<file path="src/rtl/cgra_config_master_pkg.sv">
// Shared types and constants for the CGRA configuration master.
package cgra_config_pkg;

    localparam int CFG_ADDR_W = 32;
    localparam int CFG_DATA_W = 32;

    localparam logic       OP_WRITE  = 1'b0;
    localparam logic       OP_READ   = 1'b1;
    localparam logic [3:0] COL_BCAST = 4'hF;

    typedef enum logic [2:0] {
        IDLE,
        WRITE,
        READ,
        WAIT_RD,
        RSP
    } state_t;

endpackage

</file>
<file path="src/rtl/cgra_config_master_if.sv">
// Request/response handshake bus between a requester and the config master.
interface cgra_config_master_if;
    import cgra_config_pkg::*;

    logic                  in_valid;
    logic                  in_ready;
    logic                  in_op;
    logic [3:0]            in_col;
    logic [CFG_ADDR_W-1:0] in_addr;
    logic [CFG_DATA_W-1:0] in_data;
    logic                  rsp_valid;
    logic                  rsp_ready;
    logic [CFG_DATA_W-1:0] rsp_data;

    modport master (
        output in_valid, in_op, in_col, in_addr, in_data, rsp_ready,
        input  in_ready, rsp_valid, rsp_data
    );

    modport slave (
        input  in_valid, in_op, in_col, in_addr, in_data, rsp_ready,
        output in_ready, rsp_valid, rsp_data
    );
endinterface

</file>
<file path="src/rtl/cgra_config_master.sv">
// Issues per-column config read/write strobes to a CGRA interconnect and
// returns read-back data over a valid/ready response channel.
module cgra_config_master
    import cgra_config_pkg::*;
#(
    parameter int NUM_COLS = 12,
    parameter int RD_LAT   = 1
) (
    input  logic                           clk,
    input  logic                           reset,
    cgra_config_master_if.slave            bus,
    output logic [NUM_COLS*CFG_ADDR_W-1:0] config_addr,
    output logic [NUM_COLS*CFG_DATA_W-1:0] config_data,
    output logic [NUM_COLS-1:0]            config_read,
    output logic [NUM_COLS-1:0]            config_write,
    input  logic [CFG_DATA_W-1:0]          read_config_data,
    input  logic [NUM_COLS-1:0]            stall_in,
    output logic [NUM_COLS-1:0]            stall,
    output logic                           busy,
    output logic                           err,
    input  logic                           err_clr
);

    state_t                r_state;
    state_t                w_state_nxt;
    logic [CFG_ADDR_W-1:0] r_addr;
    logic [CFG_DATA_W-1:0] r_data;
    logic [3:0]            r_col;
    logic                  r_bcast;
    logic [2:0]            r_cnt;
    logic [CFG_DATA_W-1:0] r_rsp_data;
    logic                  r_err;

    logic w_accept;
    logic w_legal_col;
    logic w_bcast;
    logic w_illegal;
    logic w_capture;

    assign w_legal_col = int'(bus.in_col) < NUM_COLS;
    assign w_bcast     = bus.in_col == COL_BCAST;
    // Broadcast is only meaningful for writes; a broadcast read has no single source.
    assign w_illegal   = !(w_legal_col || (w_bcast && bus.in_op == OP_WRITE));
    assign w_accept    = bus.in_valid && bus.in_ready;
    assign w_capture   = (r_state == WAIT_RD) && (r_cnt == 3'(RD_LAT));

    always_ff @(posedge clk) begin
        if (!reset) r_state <= IDLE;
        else        r_state <= w_state_nxt;
    end

    always_comb begin
        w_state_nxt   = r_state;
        bus.in_ready  = 1'b0;
        bus.rsp_valid = 1'b0;
        busy          = 1'b1;
        case (r_state)
            IDLE: begin
                busy         = 1'b0;
                bus.in_ready = reset;
                if (w_accept) begin
                    if (bus.in_op == OP_READ) w_state_nxt = w_illegal ? RSP : READ;
                    else                      w_state_nxt = w_illegal ? IDLE : WRITE;
                end
            end
            WRITE:   w_state_nxt = IDLE;
            READ:    w_state_nxt = WAIT_RD;
            WAIT_RD: if (w_capture) w_state_nxt = RSP;
            RSP: begin
                bus.rsp_valid = 1'b1;
                if (bus.rsp_ready) w_state_nxt = IDLE;
            end
            default: w_state_nxt = IDLE;
        endcase
    end

    always_ff @(posedge clk) begin
        if (!reset) begin
            r_addr     <= '0;
            r_data     <= '0;
            r_col      <= '0;
            r_bcast    <= 1'b0;
            r_cnt      <= '0;
            r_rsp_data <= '0;
            r_err      <= 1'b0;
        end else begin
            if (w_accept) begin
                r_addr  <= bus.in_addr;
                r_data  <= bus.in_data;
                r_col   <= bus.in_col;
                r_bcast <= w_bcast;
                if (w_illegal) r_rsp_data <= '0;
            end
            // Counter is 1 in the first WAIT_RD cycle, i.e. one cycle after the strobe.
            if (r_state == READ)                r_cnt <= 3'd1;
            else if (r_state == WAIT_RD && !w_capture) r_cnt <= r_cnt + 3'd1;
            else                                r_cnt <= '0;
            if (w_capture) r_rsp_data <= read_config_data;
            if (w_accept && w_illegal) r_err <= 1'b1;
            else if (err_clr)          r_err <= 1'b0;
        end
    end

    always_comb begin
        config_write = '0;
        config_read  = '0;
        for (int c = 0; c < NUM_COLS; c++) begin
            if (r_bcast || r_col == 4'(c)) begin
                config_write[c] = (r_state == WRITE);
                config_read[c]  = (r_state == READ);
            end
        end
    end

    assign config_addr  = {NUM_COLS{r_addr}};
    assign config_data  = {NUM_COLS{r_data}};
    assign stall        = stall_in | {NUM_COLS{busy}};
    assign err          = r_err;
    assign bus.rsp_data = r_rsp_data;

endmodule

</file>
<file path="src/flat_wrapper.sv">
// flat-port wrapper written by rule: the top's interface ports become plain ports
module cgra_config_master_flat import cgra_config_pkg::*;
#(
    parameter int NUM_COLS = 12,
    parameter int RD_LAT   = 1
)
  (clk, reset, config_addr, config_data, config_read, config_write, read_config_data, stall_in, stall, busy, err, err_clr, bus_in_valid, bus_in_op, bus_in_col, bus_in_addr, bus_in_data, bus_rsp_ready, bus_in_ready, bus_rsp_valid, bus_rsp_data);
  cgra_config_master_if bus_i ();
  input  logic clk;
  input  logic reset;
  output logic [NUM_COLS*CFG_ADDR_W-1:0] config_addr;
  output logic [NUM_COLS*CFG_DATA_W-1:0] config_data;
  output logic [NUM_COLS-1:0] config_read;
  output logic [NUM_COLS-1:0] config_write;
  input  logic [CFG_DATA_W-1:0] read_config_data;
  input  logic [NUM_COLS-1:0] stall_in;
  output logic [NUM_COLS-1:0] stall;
  output logic busy;
  output logic err;
  input  logic err_clr;
  input wire logic [$bits(bus_i.in_valid)-1:0] bus_in_valid;
  input wire logic [$bits(bus_i.in_op)-1:0] bus_in_op;
  input wire logic [$bits(bus_i.in_col)-1:0] bus_in_col;
  input wire logic [$bits(bus_i.in_addr)-1:0] bus_in_addr;
  input wire logic [$bits(bus_i.in_data)-1:0] bus_in_data;
  input wire logic [$bits(bus_i.rsp_ready)-1:0] bus_rsp_ready;
  output wire logic [$bits(bus_i.in_ready)-1:0] bus_in_ready;
  output wire logic [$bits(bus_i.rsp_valid)-1:0] bus_rsp_valid;
  output wire logic [$bits(bus_i.rsp_data)-1:0] bus_rsp_data;
  assign bus_i.in_valid = bus_in_valid;
  assign bus_i.in_op = bus_in_op;
  assign bus_i.in_col = bus_in_col;
  assign bus_i.in_addr = bus_in_addr;
  assign bus_i.in_data = bus_in_data;
  assign bus_i.rsp_ready = bus_rsp_ready;
  assign bus_in_ready = bus_i.in_ready;
  assign bus_rsp_valid = bus_i.rsp_valid;
  assign bus_rsp_data = bus_i.rsp_data;
  cgra_config_master #(.NUM_COLS(NUM_COLS), .RD_LAT(RD_LAT)) u_core (.clk(clk), .reset(reset), .bus(bus_i), .config_addr(config_addr), .config_data(config_data), .config_read(config_read), .config_write(config_write), .read_config_data(read_config_data), .stall_in(stall_in), .stall(stall), .busy(busy), .err(err), .err_clr(err_clr));
endmodule
</file>
<file path="config.mk">
export PLATFORM = asap7
export DESIGN_NAME = cgra_config_master_flat
export DESIGN_NICKNAME = d
export VERILOG_FILES = /design/src/rtl/cgra_config_master_pkg.sv /design/src/rtl/cgra_config_master_if.sv /design/src/rtl/cgra_config_master.sv /design/src/flat_wrapper.sv
export SDC_FILE = /design/constraint.sdc
export NUM_CORES = 1
export LEC_CHECK = 0
export ABC_AREA = 1
export BUFFER_PORTS_ARGS = -buffer_cell BUFx4_ASAP7_75t_R
export CAP_MARGIN = 10
export CORE_AREA = 1 1 32.1 32.3
export CORNER = TC
export DETAILED_ROUTE_END_ITERATION = 10
export DIE_AREA = 0 0 33.1 33.3
export SYNTH_ARGS = -nofsm -noshare
export SYNTH_HDL_FRONTEND = slang
export SYNTH_SLANG_ARGS = --single-unit
</file>
<file path="constraint.sdc">
# times in ps, capacitances in fF
create_clock -name clk -period 260 [get_ports clk]
set_input_delay 13 -clock clk [delete_from_list [all_inputs] [get_ports clk]]
set_output_delay 13 -clock clk [all_outputs]
set_load 2 [all_outputs]
</file>
==> summary.md <==
| Metric | Value |
|---|---|
| CP max FO | `6` |
| Largest net degree at the start of global routing | `40` |
| CP Capture Type | `primary output` |
| Chip Height | `33.3 um` |
| Setup WS post-layout | `-21.0 ps` |
| CP startpoint | `u_core.r_state[2]$_SDFFE_PN0P_` |
| Flop-to-flop setup slack | `-13 ps` |
| Crit-path cells | `INVx3, BUFx12f, NOR2x1, NAND2x1, BUFx6f, NOR2x1, BUFx4` |
| Most used cell, CP | `NOR2x1` |
| VDD IR max | `~0.0025 V` |
| Crit path to | `config_write[2]` |
| Die ar. | `1100 um2` |
| Core Area | `964 um2` |
| Row count | `roughly 120` |
| Mapped Nets | `1414` |
| Top cells by area, synth | `BUFx2 (42%), DFFHQNx1 (25%), AOI21x1 (9.6%)` |
| Worst Path Required | `247 ps` |
| Fill cell count | `3969` |
| Biggest cell delay along the critical path | `63 ps` |
| RSZ-0062 raised after global routing | `true` |
| Arrival time worst endpoint | `268 ps` |
| Worst Setup Start Kind | `flip-flop` |
| Final WL | `5.30 mm` |
| First-pass DRT Iterations | `4` |
| LEAKAGE | `268 nW` |
| First-pass GRT wire length | `7.16 mm` |
| Initial core utilization | `13.1%` |
| Post-synth top area share | `between 40% and 50%` |
| Clock Skew | `~4.8 ps` |
| R2r endpoint | `u_core.bus.rsp_data[25]$_SDFFE_PN0P_` |
| Area of the multi-input gates | `37.6 um2` |
| Hold violation count in the final report | `0` |
| Delay-heaviest family, CP | `buffers and inverters` |
| Post-layout min period | `281 ps` |
| Crit-path slowest cell | `DFFHQNx1` |
| Failing checks | `negative setup slack` |
| Nets | `approximately 1.9k` |
| # IOs | `958` |
| Fmax | `3560 MHz` |
| GRT Util Overall | `under 10%` |
| Max_slew headroom | `about three fifths` |
| Vias in the first global route | `11.2k` |
| # H-tree levels | `3` |
| ANT cells | `0` |
| Drt via density | `5.62` |
| Post-Syn Instances | `1296` |
| # DRC | `0` |
| Hold path start | `bus_in_addr[31]` |
| Reg area | `31.5 um2` |
| Final number of max-transition violations | `0` |
| Cell variety after synth | `25` |
| Detail Route Antenna Nets | `0` |
| Synth Flop Type | `DFFHQNx1` |
| Cell count of the worst reg-to-reg path | `10` |
| Synth warn | `1` |
| Die X-Extent | `33.1 um` |
| Syn_area_per_cell | `between 0.09 and 0.1 um2` |
| #FFs+latches synth | `roughly 110` |
| Finish-stage setup viols | `57` |
| IO buf count | `957` |
| CTS root buf | `BUFx8` |
| R2r startpoint | `u_core.r_state[2]$_SDFFE_PN0P_` |
| CTS sink cnt | `roughly 110` |
| Pwr Total | `between 2 and 2.5 mW` |
| WP buf/inv | `4` |
| Clock Latency Late Sink | `around 62 ps` |
| Routed len/inst | `2.52 um` |
| Clock Path Buffers | `2` |
| CTS clock-pin slew for the worst setup and hold paths | `28 ps` |
| Critical Path Stages | `7` |
| Initial DRC Count | `67` |
| Outcome | `complete, but fails checks` |
| Area Growth Syn to Fin | `66.7%` |
| Cts bufs inserted | `9` |
| Worst slew pin tran | `around 120 ps` |
| Min-delay worst type | `in2reg` |
| Sequential fraction of the synthesis area | `approximately a quarter` |
| Synth async-reset ratio | `0%` |
| Final GP Congestion | `0.566` |
| PD cells | `9750 nW/um2` |
| Pre-CTS WS | `-2.54 ps` |
| Critical path class | `reg2out` |
| Synth Cell Area | `roughly 130 um2` |
| Leading area contributor after synthesis | `BUFx2` |
| Share of layout cells above drive strength 1 | `about three quarters` |
| CTS tree | `built` |
| Vias | `between 10k and 15k` |
| Period utilization | `108%` |
| Grt ovf | `0` |
| HPWL after detailed placement | `4.36 mm` |
| Max-Cap Viols | `0` |
layer usage:
layer / vias up / track usage (%) / routed length [um]
M1: 4272 / - / -
M2: 5827 / 10.8 / 1900
M3: 1186 / 10.4 / 2450
M4: 534 / 3.18 / 624
M5: 2 / 1.92 / 321
M6: 0 / 0 / 0
M7: - / 0 / 0
logic make-up after synthesis:
group                  count (synthesis)  share of synthesized area, %
AO/OA/AOI/OAI                        191                          17.4
XOR/XNOR                               1                         0.127
buffers and inverters                856                          47.4
flip-flops                           108                          24.9
AND/OR/NAND/NOR                      140                          10.1
stage by stage:
stage / area (um2) / cells / TNS, ps / hold slack (ps) / util [%]
after floorplan: 127 / 1296 / -103 / 19.3 / -
after global placement: 182 / 1834 / -13.7 / 45.1 / 18.9
after detailed placement: 182 / 1834 / -28.7 / 45.5 / 18.9
after CTS: 203 / 2067 / -783 / 2.45 / 21.1
after global routing: 211 / 2102 / -1652 / 2.61 / 21.8
final: 211 / 2102 / -550 / 9.69 / 21.8
flip-flops by register name, indices dropped and copies added (netlist names):
register / count
u_core.r_addr: 32
u_core.r_bcast: 1
u_core.bus.rsp_data: 32
u_core.err: 1
u_core.r_col: 4
u_core.r_data: 32
u_core.r_state: 3
u_core.r_cnt: 3
tightest hold or removal path: cells and delay by family:
kind / cells / cell delay, ps
buffers and inverters: 3 / 58
AO/OA/AOI/OAI: 2 / 20
cells in the final DEF, fill, tap and decap left out, drive strengths merged, types with 4 or more instances in the layout:
master / count
BUF: 1256
INV: 114
DFFHQN: 108
AOI21: 104
NAND2: 82
OAI21: 71
NOR2: 33
OR3: 16
OA21: 15
CKINVDC: 4
cell usage after synthesis, types with 2 or more instances:
master and n:
OA21x2 15, INVx2 2, BUFx3 14, NOR2x1 32, OAI21x1 71, DFFHQNx1 108
AND2x2 2, BUFx6f 5, BUFx2 724, NAND2x1 82, INVx1 108, NOR3x1 2
OR3x1 16, AOI21x1 104
final cells by class:
cell class / count / share of cell area (%)
clock buffer: 10 / 0.803
clock inverter: 6 / 0.734
inverter: 111 / 2.45
multi-input combinational: 332 / 17.9
sequential: 108 / 15.0
tap: 288 / 3.99
timing repair buffer: 1246 / 59.1
timing repair inverter: 1 / 0.0485
power breakdown:
group	switching, mW	internal, mW
Sequential	0.0236	0.530
Combinational	0.517	0.619
Clock	0.219	0.145
timing repair:
item | in CTS | in global routing
setup endpoints to repair | 79 | 155
setup buffers | 10 | 33
hold buffers | 202 | 0
gates cloned | 5 | 7
pin swaps | 22 | 24
gates resized for setup | 66 | 89
endpoints found under the hold margin | 103 | 0
how the worst min path moves through the flow:
| stage | end | cells past startpoint |
|---|---|---|
| after floorplan | u_core.r_addr[0]$_SDFFE_PN0P_ | 2 |
| after global placement | u_core.r_data[16]$_SDFFE_PN0P_ | 3 |
| after detailed placement | u_core.r_data[17]$_SDFFE_PN0P_ | 3 |
| after CTS | u_core.r_state[0]$_SDFFE_PN0P_ | 5 |
| after global routing | u_core.r_state[1]$_SDFFE_PN0P_ | 5 |
| final | u_core.r_addr[31]$_SDFFE_PN0P_ | 5 |
(Power assumes the default switching activity.)
